File: config.mk
export PLATFORM = asap7
export DESIGN_NAME = sr_pulse_driver
export DESIGN_NICKNAME = d
export VERILOG_FILES = /design/src/rtl/sr_drv_pkg.sv /design/src/rtl/sync_2ff.sv /design/src/rtl/sr_pulse_driver.sv
export SDC_FILE = /design/constraint.sdc
export NUM_CORES = 1
export LEC_CHECK = 0
export BUFFER_PORTS_ARGS = -buffer_cell BUFx2_ASAP7_75t_R
export CAP_MARGIN = 30
export CORE_AREA = 0.5 0.5 5.2 5.4
export CORNER = TC
export CTS_BUF_LIST = BUFx2_ASAP7_75t_R
export CTS_CLUSTER_SIZE = 12
export DETAILED_ROUTE_END_ITERATION = 12
export DIE_AREA = 0 0 5.7 5.9
export HOLD_SLACK_MARGIN = 10.0
export MAX_ROUTING_LAYER = M5
export PLACE_DENSITY = 0.74
export SLEW_MARGIN = 20
export SYNTH_ARGS = -nofsm -noshare
export SYNTH_HDL_FRONTEND = slang
export SYNTH_SLANG_ARGS = --single-unit
File: constraint.sdc
# times in ps, capacitances in fF
create_clock -name clk -period 285 [get_ports clk]
set_clock_uncertainty 20 [all_clocks]
set_input_delay 28.5 -clock clk [delete_from_list [all_inputs] [get_ports clk]]
set_output_delay 28.5 -clock clk [all_outputs]
set_load 5 [all_outputs]
File: src/rtl/sr_drv_pkg.sv
// -----------------------------------------------------------------------------
// sr_drv_pkg
// Shared types for the SR latch pulse driver:
//   - FSM state encodings (3-bit) and the matching state enum
//   - request-kind encoding used by the single-deep pending slot
//   - request struct plus a decode helper (clear has priority over set)
//   - small integer max helper used to size the phase counter
// -----------------------------------------------------------------------------
package sr_drv_pkg;

  // FSM state encodings
  localparam logic [2:0] ENC_INIT    = 3'd0;
  localparam logic [2:0] ENC_IDLE    = 3'd1;
  localparam logic [2:0] ENC_PULSE_S = 3'd2;
  localparam logic [2:0] ENC_PULSE_R = 3'd3;
  localparam logic [2:0] ENC_GAP     = 3'd4;

  typedef enum logic [2:0] {
    ST_INIT    = ENC_INIT,
    ST_IDLE    = ENC_IDLE,
    ST_PULSE_S = ENC_PULSE_S,
    ST_PULSE_R = ENC_PULSE_R,
    ST_GAP     = ENC_GAP
  } drv_state_e;

  // Request kind held in the pending slot
  typedef enum logic {
    REQ_SET = 1'b0,
    REQ_CLR = 1'b1
  } req_kind_e;

  typedef struct packed {
    logic      vld;
    req_kind_e kind;
  } req_t;

  // Both strobes in the same cycle collapse to a clear.
  function automatic req_t decode_req(input logic set_req, input logic clr_req);
    req_t r;
    r.vld  = set_req | clr_req;
    r.kind = clr_req ? REQ_CLR : REQ_SET;
    return r;
  endfunction

  function automatic int max_int(input int a, input int b);
    return (a > b) ? a : b;
  endfunction

endpackage

File: src/rtl/sync_2ff.sv
// -----------------------------------------------------------------------------
// sync_2ff
// 1-bit two-flop synchronizer for a signal asynchronous to clk.
// Ports:
//   clk  - clock, rising edge
//   rst  - synchronous active-high reset, both flops clear to 0
//   i_d  - asynchronous input
//   o_q  - synchronized output (two clk cycles of latency)
// -----------------------------------------------------------------------------
module sync_2ff (
  input  logic clk,
  input  logic rst,
  input  logic i_d,
  output logic o_q
);

  logic r_meta;

  always_ff @(posedge clk) begin
    if (rst) begin
      r_meta <= 1'b0;
      o_q    <= 1'b0;
    end else begin
      r_meta <= i_d;
      o_q    <= r_meta;
    end
  end

endmodule

File: src/rtl/sr_pulse_driver.sv
// -----------------------------------------------------------------------------
// sr_pulse_driver
// Clocked driver for a NOR SR latch. Converts one-cycle set/clear strobes into
// registered, mutually exclusive S/R pulses of PULSE_W cycles, each followed by
// GAP_W cycles with both lines low. After reset an automatic clear pulse puts
// the latch in a known state. The latch Q is synchronized and compared against
// the expected state at the end of every gap; mismatches set a sticky flag.
// Ports:
//   clk       - clock, rising edge
//   rst       - synchronous active-high reset
//   set_req   - one-cycle strobe, request latch set
//   clr_req   - one-cycle strobe, request latch clear (wins over set_req)
//   q_fb      - latch Q feedback, asynchronous to clk
//   err_clr   - clears fb_err (a coincident new mismatch wins)
//   S, R      - registered latch drives, never both high
//   busy      - registered, high while a pulse/gap is running or pending
//   state_exp - expected latch state, updated on the first cycle of a pulse
//   fb_err    - sticky feedback mismatch flag
// PULSE_W + GAP_W must be >= 3 so the synchronized Q reflects the pulse by the
// time the end-of-gap comparison is made.
// -----------------------------------------------------------------------------
module sr_pulse_driver #(
  parameter int PULSE_W = 4,
  parameter int GAP_W   = 2
) (
  input  logic clk,
  input  logic rst,
  input  logic set_req,
  input  logic clr_req,
  input  logic q_fb,
  input  logic err_clr,
  output logic S,
  output logic R,
  output logic busy,
  output logic state_exp,
  output logic fb_err
);
  import sr_drv_pkg::*;

  localparam int CNT_W = $clog2(max_int(PULSE_W, GAP_W)) + 1;
  localparam logic [CNT_W-1:0] PULSE_LD = CNT_W'(PULSE_W - 1);
  localparam logic [CNT_W-1:0] GAP_LD   = CNT_W'(GAP_W - 1);

  drv_state_e       r_state;
  logic [CNT_W-1:0] r_cnt;
  req_t             r_pend;

  req_t      w_req;
  logic      w_q_sync;
  logic      w_gap_end;
  logic      w_launch;
  req_kind_e w_launch_kind;
  logic      w_pend_cap;

  sync_2ff u_sync_q (
    .clk (clk),
    .rst (rst),
    .i_d (q_fb),
    .o_q (w_q_sync)
  );

  assign w_req     = decode_req(set_req, clr_req);
  assign w_gap_end = (r_state == ST_GAP) && (r_cnt == '0);

  // A request arriving while busy is parked, except on the last gap cycle
  // where it launches directly at the next edge.
  assign w_pend_cap = w_req.vld && (r_state != ST_IDLE) && !w_gap_end;

  // Decide whether a pulse starts at this edge and which kind. A fresh
  // request on the last gap cycle is newer than the parked one, so it wins.
  always_comb begin
    w_launch      = 1'b0;
    w_launch_kind = REQ_CLR;
    case (r_state)
      ST_INIT: begin
        w_launch      = 1'b1;
        w_launch_kind = REQ_CLR;
      end
      ST_IDLE: begin
        w_launch      = w_req.vld;
        w_launch_kind = w_req.kind;
      end
      ST_GAP: begin
        if (w_gap_end) begin
          w_launch      = w_req.vld | r_pend.vld;
          w_launch_kind = w_req.vld ? w_req.kind : r_pend.kind;
        end
      end
      default: begin
        w_launch      = 1'b0;
        w_launch_kind = REQ_CLR;
      end
    endcase
  end

  always_ff @(posedge clk) begin
    if (rst) begin
      r_state   <= ST_INIT;
      r_cnt     <= '0;
      r_pend    <= '0;
      S         <= 1'b0;
      R         <= 1'b0;
      busy      <= 1'b1;
      state_exp <= 1'b0;
      fb_err    <= 1'b0;
    end else begin
      // Sticky error: a new mismatch takes precedence over err_clr.
      if (w_gap_end && (w_q_sync != state_exp))
        fb_err <= 1'b1;
      else if (err_clr)
        fb_err <= 1'b0;

      if (w_launch) begin
        r_state    <= (w_launch_kind == REQ_SET) ? ST_PULSE_S : ST_PULSE_R;
        r_cnt      <= PULSE_LD;
        S          <= (w_launch_kind == REQ_SET);
        R          <= (w_launch_kind == REQ_CLR);
        state_exp  <= (w_launch_kind == REQ_SET);
        busy       <= 1'b1;
        r_pend.vld <= 1'b0;
      end else begin
        case (r_state)
          ST_PULSE_S, ST_PULSE_R: begin
            if (r_cnt == '0) begin
              r_state <= ST_GAP;
              r_cnt   <= GAP_LD;
              S       <= 1'b0;
              R       <= 1'b0;
            end else begin
              r_cnt <= r_cnt - 1'b1;
            end
          end
          ST_GAP: begin
            // Gap end with nothing to launch: pending slot is empty here.
            if (r_cnt == '0) begin
              r_state <= ST_IDLE;
              busy    <= 1'b0;
            end else begin
              r_cnt <= r_cnt - 1'b1;
            end
          end
          default: begin
            r_state <= r_state;
          end
        endcase
      end

      // Latest request overwrites the slot; placed after the launch clear so a
      // request seen during INIT is kept for after the automatic clear.
      if (w_pend_cap)
        r_pend <= w_req;
    end
  end

endmodule

File: asap7_excerpts/config.mk
# Some lines of asap7/config.mk
# The design's config.mk overrides what is set with ?=.
export DONT_USE_CELLS          = *x1p*_ASAP7* *xp*_ASAP7*
export DONT_USE_CELLS          += SDF* ICG*
export IO_PLACER_H             ?= M4
export IO_PLACER_V             ?= M5
export PLACE_DENSITY ?= 0.60
export MIN_ROUTING_LAYER       ?= M2
export MIN_CLK_ROUTING_LAYER   ?= M4
export MAX_ROUTING_LAYER       ?= M7
File: asap7_excerpts/tech.lef
# Some lines of asap7/lef/asap7_tech_1x_201209.lef
LAYER M1
  TYPE ROUTING ;
  DIRECTION VERTICAL ;
  PITCH 0.036 ;
  WIDTH 0.018 ;
END M1
LAYER M2
  TYPE ROUTING ;
  DIRECTION HORIZONTAL ;
  WIDTH 0.018 ;
  PITCH 0.045 0.036 ;
END M2
LAYER M3
  TYPE ROUTING ;
  DIRECTION VERTICAL ;
  PITCH 0.036 ;
  WIDTH 0.018 ;
END M3
LAYER M4
  TYPE ROUTING ;
  DIRECTION HORIZONTAL ;
  PITCH 0.048 ;
  WIDTH 0.024 ;
END M4
LAYER M5
  TYPE ROUTING ;
  DIRECTION VERTICAL ;
  PITCH 0.048 ;
  WIDTH 0.024 ;
END M5
LAYER M6
  TYPE ROUTING ;
  DIRECTION HORIZONTAL ;
  PITCH 0.064 ;
  WIDTH 0.032 ;
END M6
LAYER M7
  TYPE ROUTING ;
  DIRECTION VERTICAL ;
  PITCH 0.064 ;
  WIDTH 0.032 ;
  TYPE ROUTING ;
  DIRECTION VERTICAL ;
END M7
# Some lines of asap7/lef/asap7sc7p5t_28_R_1x_220121a.lef
SITE asap7sc7p5t
  CLASS CORE ;
  SIZE 0.054 BY 0.270 ;
END asap7sc7p5t
File: asap7_excerpts/setRC.tcl
# Some lines of asap7/setRC.tcl
# kohm/um and fF/um, for estimates until the routed wires are extracted.
set_layer_rc -layer M2 -resistance 4.62311E-02 -capacitance 1.84542E-01
set_layer_rc -layer M3 -resistance 3.63251E-02 -capacitance 1.53955E-01
set_layer_rc -layer M4 -resistance 2.03083E-02 -capacitance 1.89434E-01
set_layer_rc -layer M5 -resistance 1.93005E-02 -capacitance 1.71593E-01
set_layer_rc -layer M6 -resistance 1.18619E-02 -capacitance 1.76146E-01
set_layer_rc -layer M7 -resistance 1.25311E-02 -capacitance 1.47030E-01
set_wire_rc -signal -resistance 3.23151E-02 -capacitance 1.73323E-01
set_wire_rc -clock -resistance 5.13971E-02 -capacitance 1.44549E-01
File: asap7_excerpts/cells.lib
/* An excerpt, not the whole library; the values are those that the flow read. It holds, for a
   selection of cell families, the type with the most instances after synthesis of the first run.
   Some cells of the worst setup path after synthesis of the first run are included. Delay tables
   are given for some arcs of that path. Units and nominal conditions, the same in each file, are
   given once. Other cells, attributes and tables are omitted. */
/* asap7/lib/NLDM/asap7sc7p5t_INVBUF_RVT_TT_nldm_220122.lib.gz */
library (asap7sc7p5t_INVBUF_RVT_TT_nldm_211120) {
  delay_model : table_lookup;
  capacitive_load_unit (1,ff);
  leakage_power_unit : "1pW";
  time_unit : "1ps";
  voltage_unit : "1V";
  nom_temperature : 25;
  nom_voltage : 0.7;
  operating_conditions (PVT_0P7V_25C) {
    process : 1;
    temperature : 25;
    voltage : 0.7;
  }
  lu_table_template (delay_template_7x7_x1) {
    variable_1 : input_net_transition;
    variable_2 : total_output_net_capacitance;
  }
  cell (BUFx6f_ASAP7_75t_R) {
    area : 0.1458;
    pin (Y) {
      direction : output;
      function : "A";
      timing () {
        related_pin : "A";
        timing_sense : positive_unate;
        timing_type : combinational;
        cell_fall (delay_template_7x7_x1) {
          index_1 ("5, 10, 20, 40, 80, 160, 320");
          index_2 ("2.88, 5.76, 11.52, 23.04, 46.08, 92.16, 184.32");
          values ( \
            "15.8558, 18.1043, 21.8641, 28.5753, 41.4033, 66.7055, 117.228", \
            "17.6858, 19.9362, 23.7036, 30.4251, 43.2495, 68.5685, 119.083", \
            "21.2604, 23.4789, 27.2467, 33.9522, 46.7578, 72.028, 122.543", \
            "27.2737, 29.6023, 33.501, 40.2615, 53.0502, 78.4474, 128.971", \
            "35.5785, 38.1133, 42.1747, 49.1103, 61.9839, 87.2891, 137.748", \
            "46.8189, 49.6562, 54.0969, 61.3466, 74.2953, 99.6163, 150.213", \
            "62.2754, 65.5446, 70.569, 78.3292, 91.6669, 116.761, 167" \
          );
        }
      }
    }
    pin (A) {
      direction : input;
      capacitance : 1.20287;
    }
  }
  cell (INVx1_ASAP7_75t_R) {
    area : 0.04374;
    leakage_power () {
      value : 51.1588;
    }
    pin (Y) {
      direction : output;
      function : "!A";
    }
    pin (A) {
      direction : input;
      capacitance : 0.619928;
    }
  }
}
/* asap7/lib/NLDM/asap7sc7p5t_OA_RVT_TT_nldm_211120.lib.gz */
library (asap7sc7p5t_OA_RVT_TT_nldm_211120) {
  cell (OA21x2_ASAP7_75t_R) {
    area : 0.10206;
    leakage_power () {
      value : 177.822;
    }
    pin (Y) {
      direction : output;
      function : "(A1 * B) + (A2 * B)";
    }
    pin (A1) {
      direction : input;
      capacitance : 0.554684;
    }
    pin (A2) {
      direction : input;
      capacitance : 0.584891;
    }
    pin (B) {
      direction : input;
      capacitance : 0.572654;
    }
  }
}
/* asap7/lib/NLDM/asap7sc7p5t_SEQ_RVT_TT_nldm_220123.lib */
library (asap7sc7p5t_SEQ_RVT_TT_nldm_220123) {
  lu_table_template (delay_template_7x7) {
    variable_1 : input_net_transition;
    variable_2 : total_output_net_capacitance;
  }
  cell (DFFHQNx1_ASAP7_75t_R) {
    area : 0.2916;
    leakage_power () {
      value : 229.737;
    }
    pin (QN) {
      direction : output;
      function : "IQN";
      timing () {
        related_pin : "CLK";
        timing_sense : non_unate;
        timing_type : rising_edge;
        cell_rise (delay_template_7x7) {
          index_1 ("5, 10, 20, 40, 80, 160, 320");
          index_2 ("0.72, 1.44, 2.88, 5.76, 11.52, 23.04, 46.08");
          values ( \
            "46.8856, 51.7585, 59.6949, 73.0025, 96.6372, 142.289, 233.065", \
            "48.6113, 53.4897, 61.4278, 74.7336, 98.3684, 144.016, 234.801", \
            "51.8696, 56.7494, 64.6866, 77.9935, 101.628, 147.28, 238.056", \
            "57.2704, 62.1524, 70.0953, 83.3979, 107.046, 152.682, 243.462", \
            "64.7174, 69.5804, 77.5282, 90.8352, 114.478, 160.117, 250.894", \
            "74.8327, 79.7006, 87.6505, 100.964, 124.6, 170.263, 261.046", \
            "88.0252, 92.9301, 100.866, 114.184, 137.832, 183.475, 274.383" \
          );
        }
      }
    }
    pin (CLK) {
      direction : input;
      capacitance : 0.474736;
    }
    pin (D) {
      direction : input;
      capacitance : 0.558822;
    }
    ff (IQN,IQNN) {
      clocked_on : "CLK";
      next_state : "!D";
    }
  }
}
/* asap7/lib/NLDM/asap7sc7p5t_SIMPLE_RVT_TT_nldm_211120.lib.gz */
library (asap7sc7p5t_SIMPLE_RVT_TT_nldm_211120) {
  lu_table_template (delay_template_7x7_x1) {
    variable_1 : input_net_transition;
    variable_2 : total_output_net_capacitance;
  }
  cell (AND5x2_ASAP7_75t_R) {
    area : 0.2916;
    pin (Y) {
      direction : output;
      function : "(A * B * C * D * E)";
      timing () {
        related_pin : "C";
        timing_sense : positive_unate;
        timing_type : combinational;
        cell_rise (delay_template_7x7_x1) {
          index_1 ("5, 10, 20, 40, 80, 160, 320");
          index_2 ("5.76, 11.52, 23.04, 46.08, 92.16, 184.32, 368.64");
          values ( \
            "47.7684, 60.8943, 84.6525, 130.54, 221.767, 404.058, 768.442", \
            "49.0335, 62.1607, 85.9195, 131.814, 223.032, 405.324, 769.707", \
            "51.1995, 64.3256, 88.0872, 133.978, 225.208, 407.501, 771.886", \
            "55.0268, 68.1517, 91.9185, 137.802, 229.038, 411.333, 775.716", \
            "61.122, 74.5395, 98.4885, 144.426, 235.673, 417.982, 782.352", \
            "69.8202, 83.3575, 107.537, 154.046, 245.269, 427.517, 791.893", \
            "80.4755, 94.3333, 118.669, 165.045, 256.803, 439.288, 803.796" \
          );
        }
      }
    }
    pin (A) {
      direction : input;
      capacitance : 0.997415;
    }
    pin (B) {
      direction : input;
      capacitance : 0.948971;
    }
    pin (C) {
      direction : input;
      capacitance : 0.977818;
    }
    pin (D) {
      direction : input;
      capacitance : 0.947618;
    }
    pin (E) {
      direction : input;
      capacitance : 0.934934;
    }
  }
}
### Word-level counts from Yosys, hierarchy flattened

Cells that the tools add are included.

* flip-flop bits (word level): 15
* bits of input ports: 6
* output and inout port bits: 5
* logic and storage cells: 69

* $add $sub $neg: 1
* equal/unequal tests: 10
* muxes and demuxes: 23
* bitwise operators: 3
* reduce and logical (&&, ||, !) cells: 20

Operators with widths (count)
* 3-bit 2-to-1 mux: 5
* 1-bit 2-to-1 mux: 12
* 3-bit case mux with 2 select lines: 2
* 2-bit nonzero test: 5
* 2-bit AND reduction: 4
* 3-bit by 2-bit equality test with 1-bit output (second input constant): 2
* 3-bit zero test: 2
* 3-bit inequality test (second input constant): 2
* 1-bit logical AND: 4
* 2-bit 2-to-1 mux: 2
* 2-bit OR reduction: 2
* 3-bit by 1-bit equality test with 1-bit output (second input constant): 1
* 3-bit equality test (second input constant): 1
* 3-bit by 1-bit inequality test with 1-bit output (second input constant): 1
* 3-bit by 2-bit inequality test with 1-bit output (second input constant): 1
* 1-bit case mux with 3 select lines: 1
* 3-bit AND reduction: 1
* 3-bit nonzero test: 1
* 3-bit by 1-bit subtractor with 3-bit output (second input constant): 1
* 2-bit inequality test (second input constant): 1
* 1-bit bitwise OR: 2
* 1-bit case mux with 2 select lines: 1
* 1-bit zero test: 1
* 1-bit inequality test: 1
* 1-bit NOT: 1

### Longest topological paths before layout

Gate-level depths: netlist of the first run.

* depth after elaboration: 6
* mapped depth: 6
* depth with buffers taken out: 5

### Modules after synthesis

From an unflattened synthesis of the first run, not the netlist that was laid out.

* cell total of the unflattened synthesis: 100
* area total of the unflattened synthesis: 13.020 um2

Modules (own cells, without submodules)
* sr_pulse_driver: instances 1, cells each 94, area an instance 12.101 um2, seq. area each 3.791 um2
* sync_2ff: instances 1, cells each 6, area an instance 0.919 um2, seq. area each 0.583 um2

### Worst setup path after synthesis of the first run

Ideal clock, no wire load.

* path type: register to register
* start point: reg r_state[1]
* end point: reg S
* setup time: 18.9 ps
* data arrival time: 252.4 ps
* required time: 246.1 ps
* setup slack: -6.3 ps
* stages on the path, launching flop included: 7
* buffers on the path: 1
* period minus slack after synthesis: 291.3 ps
* cells stage by stage: DFFHQNx1 > INVx3 > OR5x1 > BUFx6f > OAI21x1 > AND5x2 > OA21x2

* word-level cells in the longest chain between the ends: 6
* elaborated cells between the ends (all ways): 16
* classes of those cells: eq/ne (4); mux (5); bitwise (1); reduce/logical (6)

RTL lines
* start: declaration: line sr_pulse_driver.sv:44 `drv_state_e r_state;`
* start signal: assignment: line sr_pulse_driver.sv:114 `r_state <= (w_launch_kind == REQ_SET) ? ST_PULSE_S : ST_PULSE_R;`
* start signal: assignment: line sr_pulse_driver.sv:143 `r_state <= r_state;`
* 3-bit equality test: line sr_pulse_driver.sv:63, sr_pulse_driver.sv:74
* 1-bit logical AND: line sr_pulse_driver.sv:63 `assign w_gap_end = (r_state == ST_GAP) && (r_cnt == '0);`
* 1-bit 2-to-1 mux: line sr_pulse_driver.sv:84 `if (w_gap_end) begin`
* 1-bit case mux with 3 select lines or 1-bit case mux with 2 select lines (tied branches): line sr_pulse_driver.sv:74 `case (r_state)`
* 2-bit nonzero test (no line) or 1-bit NOT (tied branches)
* 2-bit AND reduction (no line) or 1-bit 2-to-1 mux (tied branches)
* end signal: assignment: line sr_pulse_driver.sv:116 `S <= (w_launch_kind == REQ_SET);`
* end: declaration: line sr_pulse_driver.sv:32 `output logic S,`

Parallel ways exist; a longest one is shown, timed or not.
A chain may end at the register's enable or synchronous reset.

### Final worst setup path of the first run

* start point: reg r_cnt[0]
* end point: reg r_cnt[1]

* word-level cells in the longest chain between the ends: 6
* elaborated cells between the ends (all ways): 12
* classes of those cells: add/sub (1); eq/ne (1); mux (6); reduce/logical (4)

RTL lines
* start: declaration: line sr_pulse_driver.sv:45 `logic [CNT_W-1:0] r_cnt;`
* start signal: assignment: line sr_pulse_driver.sv:130 `r_cnt <= r_cnt - 1'b1;`
* start signal: assignment: line sr_pulse_driver.sv:139 `r_cnt <= r_cnt - 1'b1;`
* 3-bit zero test: line sr_pulse_driver.sv:63, sr_pulse_driver.sv:124, sr_pulse_driver.sv:135
* 1-bit logical AND: line sr_pulse_driver.sv:63
* 1-bit 2-to-1 mux: line sr_pulse_driver.sv:84
* 1-bit case mux with 3 select lines: line sr_pulse_driver.sv:74
* 3-bit inequality test (no line) or 3-bit nonzero test (tied branches)
* 2-bit AND reduction (no line)

Parallel ways exist; a longest one is shown, timed or not. The select of a mux whose other input is x is not followed.

### Use of the excerpt's cells after synthesis of the first run

Cells by type
* DFFHQNx1: count 15, area of all instances 4.374 um2
* INVx1: count 10, area of all instances 0.437 um2
* OA21x2: count 9, area of all instances 0.919 um2
* AND5x2: count 1, area of all instances 0.292 um2
* BUFx6f: count 1, area of all instances 0.146 um2
* types not in the excerpt (21): count 43, area of all instances 4.680 um2
* all cells: count 79, area of all instances 10.848 um2

### Cell delays on the worst setup path before layout of the first run

Ideal clock, no wire load.

* path type: register to register
* clock arrival at the launching flip-flop: 0.0 ps

Arc by arc
* DFFHQNx1: timing arc CLK->QN, edges rise->rise, slew at the input 0.0 ps, load capacitance 4.38 fF, cell delay 64.9 ps
* INVx3: timing arc A->Y, edges rise->fall, slew at the input 49.5 ps, load capacitance 2.63 fF, cell delay 14.9 ps
* OR5x1: timing arc D->Y, edges fall->fall, slew at the input 16.6 ps, load capacitance 1.20 fF, cell delay 50.2 ps
* BUFx6f: timing arc A->Y, edges fall->fall, slew at the input 20.1 ps, load capacitance 6.20 fF, cell delay 23.8 ps
* OAI21x1: timing arc A1->Y, edges fall->rise, slew at the input 11.9 ps, load capacitance 3.62 fF, cell delay 23.9 ps
* AND5x2: timing arc C->Y, edges rise->rise, slew at the input 38.7 ps, load capacitance 3.43 fF, cell delay 49.5 ps
* OA21x2: timing arc A1->Y, edges rise->rise, slew at the input 25.7 ps, load capacitance 0.56 fF, cell delay 25.2 ps

* data arrival time: 252.4 ps
* required time: 246.1 ps
* setup slack: -6.3 ps

==> impl_metrics.tcl, run 1 <==
set metrics [dict create \
    netlist_area_um2 10.85 \
    postCtsSetupRepairBufs 0 \
    n_fill_cell 118 \
    cts_sinks 15 \
    fin_crit_sh_pct 97.82 \
    post-route-util_pct 61.18 \
    path_common_cell "OA211x2" \
    drc_errors 0 \
    stdcell_count 141 \
    reg2reg_setup_slack_ps 6 \
    ys_ff_latch 15 \
    cts-root-buf "BUFx2" \
    viasPerCell 5.652 \
    worstSetupStartpointType "flop" \
    drt_first_iter_violations 10 \
    arrival_ps 299 \
    mostFrequentLayoutCell "BUFx2" \
    hpwl_um 134.4 \
    yosysTopAreaCellShare_pct 40.32 \
    pin_count 11 \
    synth_fa_ha_area_share_pct 0 \
    layout_common_cells "22 x BUFx2, 15 x DFFHQNx1, 10 x INVx1, 9 x OA21x2, 6 x BUFx3" \
    wl_per_cell_um 1.298 \
    die_y_um 5.900 \
    slew_viol_final 0 \
    synth_comb_area_leader "simple AND/OR/NAND/NOR gates" \
    cpPeakStageDelay_ps 68 \
    clock_path_buffers 2 \
    first_pass_iters 3 \
    synth.area.top_cells "DFFHQNx1 40%, OA21x2 8.5%, AND2x2 4.0%, INVx1 4.0%, AND3x1 3.2%" \
    worstMarginPinSlew_ps 66.44 \
    rsz0062_at_grt "no" \
    syn_avg_cell_area_um2 0.1373 \
    finalWirelength_um 183 \
    track_usage_pct 9.813 \
    synthCells 79 \
    dieArea_um2 33.63 \
    path_max_fanout 5 \
    status "finished, final reports clean" \
    fin_crit_ps 278.8 \
    worstPathRequired_ps 306 \
    grt_pass1_vias 731 \
    cts_tree "built" \
    antenna_left 0 \
    synth-simple-area-share_pct 24.06 \
    m4_wirelength_um 14 \
    top_layer_used "M5" \
    via_count 797 \
    gp_congestion 0.5227 \
    grt_max_degree 10 \
    synth_cell_types 26 \
    wl_m3_um 87 \
    rows 18 \
    numCtsBuffers 3 \
    setup_viol 0 \
    initial_core_util_pct 48.06 \
    maxCapViolCount 0 \
    yosys_warnings 1 \
    drive_gt1_share_pct 51.43 \
    p_leak_nw 11.09 \
    synth-xor-area-share_pct 4.435 \
    dp.cells 129 \
    path_cells "NAND2x1, OR5x1, OA211x2, OA211x2, OA31x2" \
    crit_type "flop to flop" \
    post-synth-top-area-cell "DFFHQNx1" \
    finalHoldViolCount 0 \
    critical_path.slowest_cell "DFFHQNx1" \
    h-tree-depth 1 \
    clk_pin_slew_ps 28 \
    finalNetCount 112 \
    antenna_cells_inserted 0 \
    synth-compound-area-share_pct 23.92 \
    hold_path_class "input pin to flop" \
    core_um2 22.57 \
    syn_to_final_growth_pct 27.28 \
    slew_headroom_pct 79.24 \
    power_mw 0.1653 \
    yosysSeqAreaShare_pct 40.32 \
    grt-ovfl-total 0 \
    fmax_ghz 3.587 \
    die_w_um 5.700 \
    wl_m2_um 77 \
    worstSkewPairLatency_ps 44 \
    syn-num-nets 85 \
    cp-end-kind "flop" \
    pwr_density_cell_nw_per_um2 11970 \
    io_buffers 10 \
    grt_pass1_wl_um 319 \
    setup_tns_ps 0 \
    ir_drop_uv 5085 \
]
## Yosys cell counts
master and n:
BUFx2 1, OA211x2 3, NAND2x1 4, NOR2x1 4, AND3x1 4, BUFx6f 1
NOR3x1 2, DFFHQNx1 15, OR2x2 1, AND2x2 5, AOI211x1 1, OR4x1 2
INVx1 10, INVx3 1, XOR2x2 1, OA21x2 9, AO21x1 3, OAI21x1 3
AND4x1 1, XNOR2x2 2, INVx2 1, OAI22x1 1, AND5x2 1, OR5x1 1
AO222x2 1, OA31x2 1
## power by group
group / switching [mW] / internal [mW] / leakage [nW] / total [mW]
clock network: 0.0201 / 0.0143 / 0.273 / 0.0344
logic: 0.0267 / 0.0282 / 7.45 / 0.0549
registers: 0.00529 / 0.0707 / 3.37 / 0.0760
## cell families after synthesis
logic type,Yosys count
and+or+nand+nor,25
AOI/OAI and AO/OA,22
DFF,15
buffers and inverters,14
xor gates and xnor gates,3
## final timing paths
check,from,end,cells after the start
hold reg to reg,u_sync_q.r_meta,u_sync_q.o_q,1
setup / recovery,r_cnt[0],r_cnt[1],5
hold / removal,clr_req,r_pend[0],3
setup reg to reg,r_cnt[0],r_cnt[1],5
## registers in the layout, summed over array words and instances (netlist names)
name and cells:
u_sync_q.o_q 1, R 1, state_exp 1, r_state 3, r_cnt 3, r_pend 2
S 1, busy 1, u_sync_q.r_meta 1, fb_err 1
## critical path: cells and delay by family (launching register included)
family	cells	cell delay [ps]
DFF	1	68
and+or+nand+nor	2	74
AOI/OAI and AO/OA	3	113
## layer usage
metal	vias to the layer above	global-route usage, %
M1	323	-
M2	419	16.11
M3	47	15.00
M4	8	4.039
M5	0	1.828
M6	0	-
M7	-	-
## metrics by stage
stage,hold WS [ps],setup WS [ps],area (um2)
after floorplan,14.55,-0.3395,10.85
after global placement,28.90,13.91,12.93
after detailed placement,29.38,12.43,12.93
after CTS,12.94,7.927,13.81
after global routing,12.24,0.8638,13.81
final,12.43,6.212,13.81
## what timing repair did
item                      4_1_cts  5_1_grt
hold buffers                    8        0
hold endpoints to repair        8        0
resized for setup               0        0
## final cells by class
class | instances | area [um2] | share of cell area (%)
repair buffers | 24 | 1.837 | 13.31
flip-flops and latches | 15 | 4.374 | 31.68
well taps | 36 | 1.050 | 7.603
inverters | 12 | 0.5686 | 4.118
multi-input cells | 50 | 5.686 | 41.18
clock buffers | 4 | 0.2916 | 2.112
Power figures use the tool's default switching activity.
==> run 2, diff against run 1 <==
==> constraint.sdc (replaced) <==
# times in ps, capacitances in fF
create_clock -name clk -period 251 [get_ports clk]
set_clock_uncertainty 20 [all_clocks]
set_input_delay 25.1 -clock clk [delete_from_list [all_inputs] [get_ports clk]]
set_output_delay 25.1 -clock clk [all_outputs]
set_load 5 [all_outputs]
==> impl_metrics.tcl, run 2 (synthesis gave the netlist of run 1 again) <==
set metrics [dict create \
    status "complete, but fails checks" \
    violations "setup timing" \
    slew_headroom_pct 79.52 \
    crit_path_start "r_cnt[0]" \
    viasPerCell 5.353 \
    die_y_um 5.900 \
    core_um2 22.57 \
    fin_crit_sh_pct 108.0 \
    reg2reg_setup_slack_ps -20 \
    p_leak_nw 13.26 \
    initial_core_util_pct 48.06 \
    path_cells "NAND2x1, OR5x1, OA211x2, OA211x2, OA31x2" \
    dp_slack_ps -30.91 \
    worstMarginPinSlew_ps 65.55 \
    first_pass_iters 2 \
    worstSkewPairLatency_ps 43 \
    crit_path_end "r_cnt[1]" \
    stdcell_count 153 \
    rsz0062_at_grt "yes" \
    layout_common_cells "24 x BUFx2, 15 x DFFHQNx1, 14 x BUFx3, 10 x INVx1, 9 x OA21x2" \
    p_int_mw 0.1354 \
    hpwl_um 130.4 \
    p_switching_mw 0.06080 \
    top_regs "r_cnt (3), r_state (3), r_pend (2)" \
    grt_pass1_vias 790 \
    swShare_pct 30.99 \
    worst_hold_slack_ps 14.10 \
    worstPathRequired_ps 274 \
    crit_type "flop to flop" \
    ir_drop_uv 4533 \
    grt_pass1_wl_um 318 \
    drive_gt1_share_pct 58.12 \
    drt_first_iter_violations 6 \
    p_clk_share_pct 19.7 \
    antenna_left 0 \
    place_area_um2 13.28 \
    clock_path_buffers 2 \
    cts_sinks 15 \
    rr_worst_depth 5 \
    grt_max_degree 10 \
    cpPeakStageDelay_ps 63 \
    fin_area_um2 15.02 \
    setup_viol 9 \
    path_common_cell "OA211x2" \
    slew_viol_final 0 \
    maxCapViolCount 0 \
    pin_count 11 \
    setup_tns_ps -98.85 \
    rows 18 \
    wl_per_cell_um 1.229 \
    cts_tree "built" \
    fmax_ghz 3.688 \
    power_frac_seq_pct 43.3 \
    grt-ovfl-total 0 \
    syn_to_final_growth_pct 38.43 \
    via_count 819 \
    power_mw 0.1962 \
    cp-end-kind "flop" \
    finalNetCount 124 \
    min_from "err_clr" \
    clk_pin_slew_ps 27 \
    dp.cells 133 \
    arrival_ps 294 \
    dieArea_um2 33.63 \
    pwr_density_cell_nw_per_um2 13060 \
    worstSetupStartpointType "flop" \
    post-route-util_pct 66.54 \
    finalWirelength_um 188 \
    mostFrequentLayoutCell "BUFx2" \
    hold_path_class "input pin to flop" \
    r2r_start "r_cnt[0]" \
    r2r_end "r_cnt[1]" \
    cts-root-buf "BUFx2" \
    setup_ws_ps -20.15 \
    critical_path.slowest_cell "DFFHQNx1" \
    track_usage_pct 9.670 \
    numCtsBuffers 3 \
    h-tree-depth 1 \
    drc_errors 0 \
    gp_congestion 0.5286 \
    fin_crit_ps 271.2 \
    io_buffers 10 \
    antenna_cells_inserted 0 \
    finalHoldViolCount 0 \
    die_w_um 5.700 \
    path_max_fanout 5 \
    combPwrFrac_pct 36.9 \
]
[run 2: what timing repair did]
| item | 4_1_cts | 5_1_grt |
|---|---|---|
| pin swaps | 4 | 3 |
| hold buffers | 10 | 0 |
| resized for setup | 3 | 1 |
| setup endpoints to repair | 8 | 11 |
| hold endpoints to repair | 8 | 0 |
| setup buffers | 3 | 3 |
[run 2: power by group through the flow]
| stage | clock, mW | sequential, mW | combinational [mW] |
|---|---|---|---|
| floorplan | 0 | 0.0902 | 0.0459 |
| global placement | 0 | 0.0881 | 0.0626 |
| detailed placement | 0 | 0.0883 | 0.0630 |
| CTS | 0.0396 | 0.0853 | 0.0683 |
| global route | 0.0418 | 0.0853 | 0.0757 |
| finish | 0.0387 | 0.0850 | 0.0725 |
[run 2: how the worst min path moves through the flow]
| stage | to | slack [ps] | cells after the start |
|---|---|---|---|
| 3_3_place_gp | u_sync_q.r_meta | 28 | 2 |
| 4_1_cts | fb_err | 14 | 5 |
| 2_1_floorplan | u_sync_q.r_meta | 11 | 1 |
| 3_5_place_dp | u_sync_q.r_meta | 28 | 2 |
| 6_report | fb_err | 14 | 5 |
| 5_1_grt | fb_err | 13 | 5 |
[run 2: layer usage]
| metal | vias to the layer above | GRT usage, % | wire (um) |
|---|---|---|---|
| M1 | 347 | - | - |
| M2 | 421 | 15.43 | 75 |
| M3 | 43 | 14.90 | 92 |
| M4 | 8 | 2.326 | 14 |
| M5 | 0 | 3.916 | 6 |
| M6 | 0 | - | 0 |
| M7 | - | - | 0 |
[run 2: critical path, delay by kind of cell, from the launching register on]
kind / cells / cell delay (ps)
DFF: 1 / 63
AOI/OAI and AO/OA: 3 / 112
and+or+nand+nor: 2 / 75
[run 2: layout make-up]
cell class                      instances  area, um2
Fill cell                             114      7.552
Multi-Input combinational cell         50      5.759
Sequential cell                        15      4.374
Timing Repair Buffer                   36      2.974
Tap cell                               36      1.050
Inverter                               12     0.5686
Clock buffer                            4     0.2916
==> run 3, diff against run 2 <==
--- a/config.mk
+++ b/config.mk
@@ -7,15 +7,14 @@
 export LEC_CHECK = 0
 export BUFFER_PORTS_ARGS = -buffer_cell BUFx2_ASAP7_75t_R
 export CAP_MARGIN = 30
-export CORE_AREA = 0.5 0.5 5.2 5.4
+export CORE_AREA = 0.5 0.5 5.3 5.5
 export CORNER = TC
-export CTS_BUF_LIST = BUFx2_ASAP7_75t_R
 export CTS_CLUSTER_SIZE = 12
 export DETAILED_ROUTE_END_ITERATION = 12
-export DIE_AREA = 0 0 5.7 5.9
+export DIE_AREA = 0 0 5.8 6
 export HOLD_SLACK_MARGIN = 10.0
 export MAX_ROUTING_LAYER = M5
-export PLACE_DENSITY = 0.74
+export PLACE_DENSITY = 0.71
 export SLEW_MARGIN = 20
 export SYNTH_ARGS = -nofsm -noshare
 export SYNTH_HDL_FRONTEND = slang
==> impl_metrics.tcl, run 3 (synthesis gave the netlist of run 1 again) <==
set metrics [dict create \
    arrival_ps 289 \
    critical_path.slowest_cell "DFFHQNx1" \
    swShare_pct 28.96 \
    p_int_mw 0.1562 \
    whs_endpoint "fb_err" \
    top_regs "r_cnt (3), r_state (3), r_pend (2)" \
    crit_type "flop to flop" \
    h-tree-depth 1 \
    rows 18 \
    setup_tns_ps -56.17 \
    fmax_ghz 3.734 \
    wl_per_cell_um 1.185 \
    path_max_fanout 5 \
    slew_headroom_pct 79.00 \
    fin_crit_ps 267.8 \
    hold_path_class "input pin to flop" \
    path_common_cell "OA211x2" \
    top_layer_used "M5" \
    pin_count 11 \
    viasPerCell 5.333 \
    combPwrFrac_pct 37.6 \
    wl_m3_um 96 \
    finalHoldViolCount 0 \
    status "complete, but fails checks" \
    post-route-util_pct 68.69 \
    pwr_density_cell_nw_per_um2 13870 \
    die_w_um 5.800 \
    dieArea_um2 34.80 \
    worstSkewPairLatency_ps 45 \
    numCtsBuffers 3 \
    clock_path_buffers 2 \
    power_mw 0.2200 \
    initial_core_util_pct 46.97 \
    clk_pin_slew_ps 28 \
    setup_ws_ps -16.78 \
    grt_pass1_vias 785 \
    grt-ovfl-total 0 \
    mostFrequentLayoutCell "BUFx3" \
    via_count 864 \
    drt_first_iter_violations 6 \
    ir_drop_uv 5710 \
    p_leak_nw 14.33 \
    first_pass_iters 2 \
    path_cells "INVx2, OR5x1, OA211x2, OA211x2, OA31x2" \
    stdcell_count 162 \
    finalNetCount 133 \
    track_usage_pct 9.992 \
    power_frac_seq_pct 38.6 \
    slew_viol_final 0 \
    worstPathRequired_ps 272 \
    worstMarginPinSlew_ps 67.21 \
    core_um2 23.09 \
    rsz0062_at_grt "yes" \
    r2r_start "r_state[0]" \
    hold_depth 5 \
    finalWirelength_um 192 \
    hpwl_um 134.6 \
    grt_pass1_wl_um 312 \
    r2r_end "r_cnt[1]" \
    cts_tree "built" \
    dp_slack_ps -20.87 \
    fin_crit_sh_pct 106.7 \
    drc_errors 0 \
    gp_congestion 0.5131 \
    cts-root-buf "BUFx2" \
    dp.cells 139 \
    p_clk_share_pct 23.8 \
    setup_viol 8 \
    m4_wirelength_um 13 \
    violations "setup timing" \
    layout_common_cells "24 x BUFx3, 23 x BUFx2, 15 x DFFHQNx1, 10 x INVx1, 9 x OA21x2" \
    antenna_cells_inserted 0 \
    min_from "err_clr" \
    die_y_um 6 \
    cp-end-kind "flop" \
    cts_sinks 15 \
    cpPeakStageDelay_ps 62 \
    antenna_left 0 \
    drive_gt1_share_pct 60.32 \
    maxCapViolCount 0 \
    p_switching_mw 0.06371 \
    reg2reg_setup_slack_ps -17 \
    worstSetupStartpointType "flop" \
    rr_worst_depth 5 \
    wl_m2_um 74 \
    grt_max_degree 10 \
    syn_to_final_growth_pct 46.23 \
    io_buffers 10 \
]
run 3: stage by stage:
| stage | area [um2] | hold WS, ps |
|---|---|---|
| 6_report | 15.86 | 12.46 |
| 5_1_grt | 15.86 | 12.07 |
| 4_1_cts | 15.57 | 11.14 |
| 3_5_place_dp | 13.81 | 28.38 |
| 3_3_place_gp | 13.81 | 27.73 |
| 2_1_floorplan | 10.85 | 11.15 |
run 3: layout make-up:
type                            instances  area (um2)
Inverter                               12      0.5686
Multi-Input combinational cell         50       5.745
Tap cell                               36       1.050
Clock buffer                            4      0.4228
Timing Repair Buffer                   45       3.703
Sequential cell                        15       4.374
Fill cell                             124       7.232
run 3: repair_timing:
action / CTS / global route
setup buffers: 7 / 2
endpoints found under the hold margin: 8 / 0
pin swaps: 3 / 2
hold buffers: 10 / 0
gates resized for setup: 0 / 3
setup endpoints to repair: 8 / 9
run 3: worst max-delay path: cells and delay by family, from the launching register on:
family | cells | cell delay [ps]
DFF | 1 | 62
buffers and inverters | 1 | 12
and+or+nand+nor | 1 | 59
AOI/OAI and AO/OA | 3 | 111
run 3: layer usage:
metal / GRT usage, % / vias up
M1: - / 365
M2: 15.22 / 451
M3: 15.12 / 40
M4: 2.421 / 8
M5: 5.161 / 0
M6: - / 0
M7: - / -
run 3: power by group through the flow:
| stage | Sequential, mW | Combinational, mW | Clock, mW |
|---|---|---|---|
| 4_1_cts | 0.0849 | 0.0788 | 0.0526 |
| 3_3_place_gp | 0.0882 | 0.0694 | 0 |
| 6_report | 0.0849 | 0.0828 | 0.0522 |
| 3_5_place_dp | 0.0884 | 0.0696 | 0 |
| 5_1_grt | 0.0853 | 0.0857 | 0.0548 |
| 2_1_floorplan | 0.0902 | 0.0459 | 0 |
run 3: how the worst max path moves through the flow:
stage | from | endpoint | slack, ps | depth (start not counted)
2_1_floorplan | r_state[0] | S | -34 | 6
3_3_place_gp | r_cnt[1] | r_cnt[1] | -18 | 5
3_5_place_dp | r_cnt[1] | r_cnt[1] | -21 | 5
4_1_cts | r_state[0] | r_cnt[1] | -16 | 5
5_1_grt | r_state[0] | r_cnt[1] | -21 | 5
6_report | r_state[0] | r_cnt[1] | -17 | 5
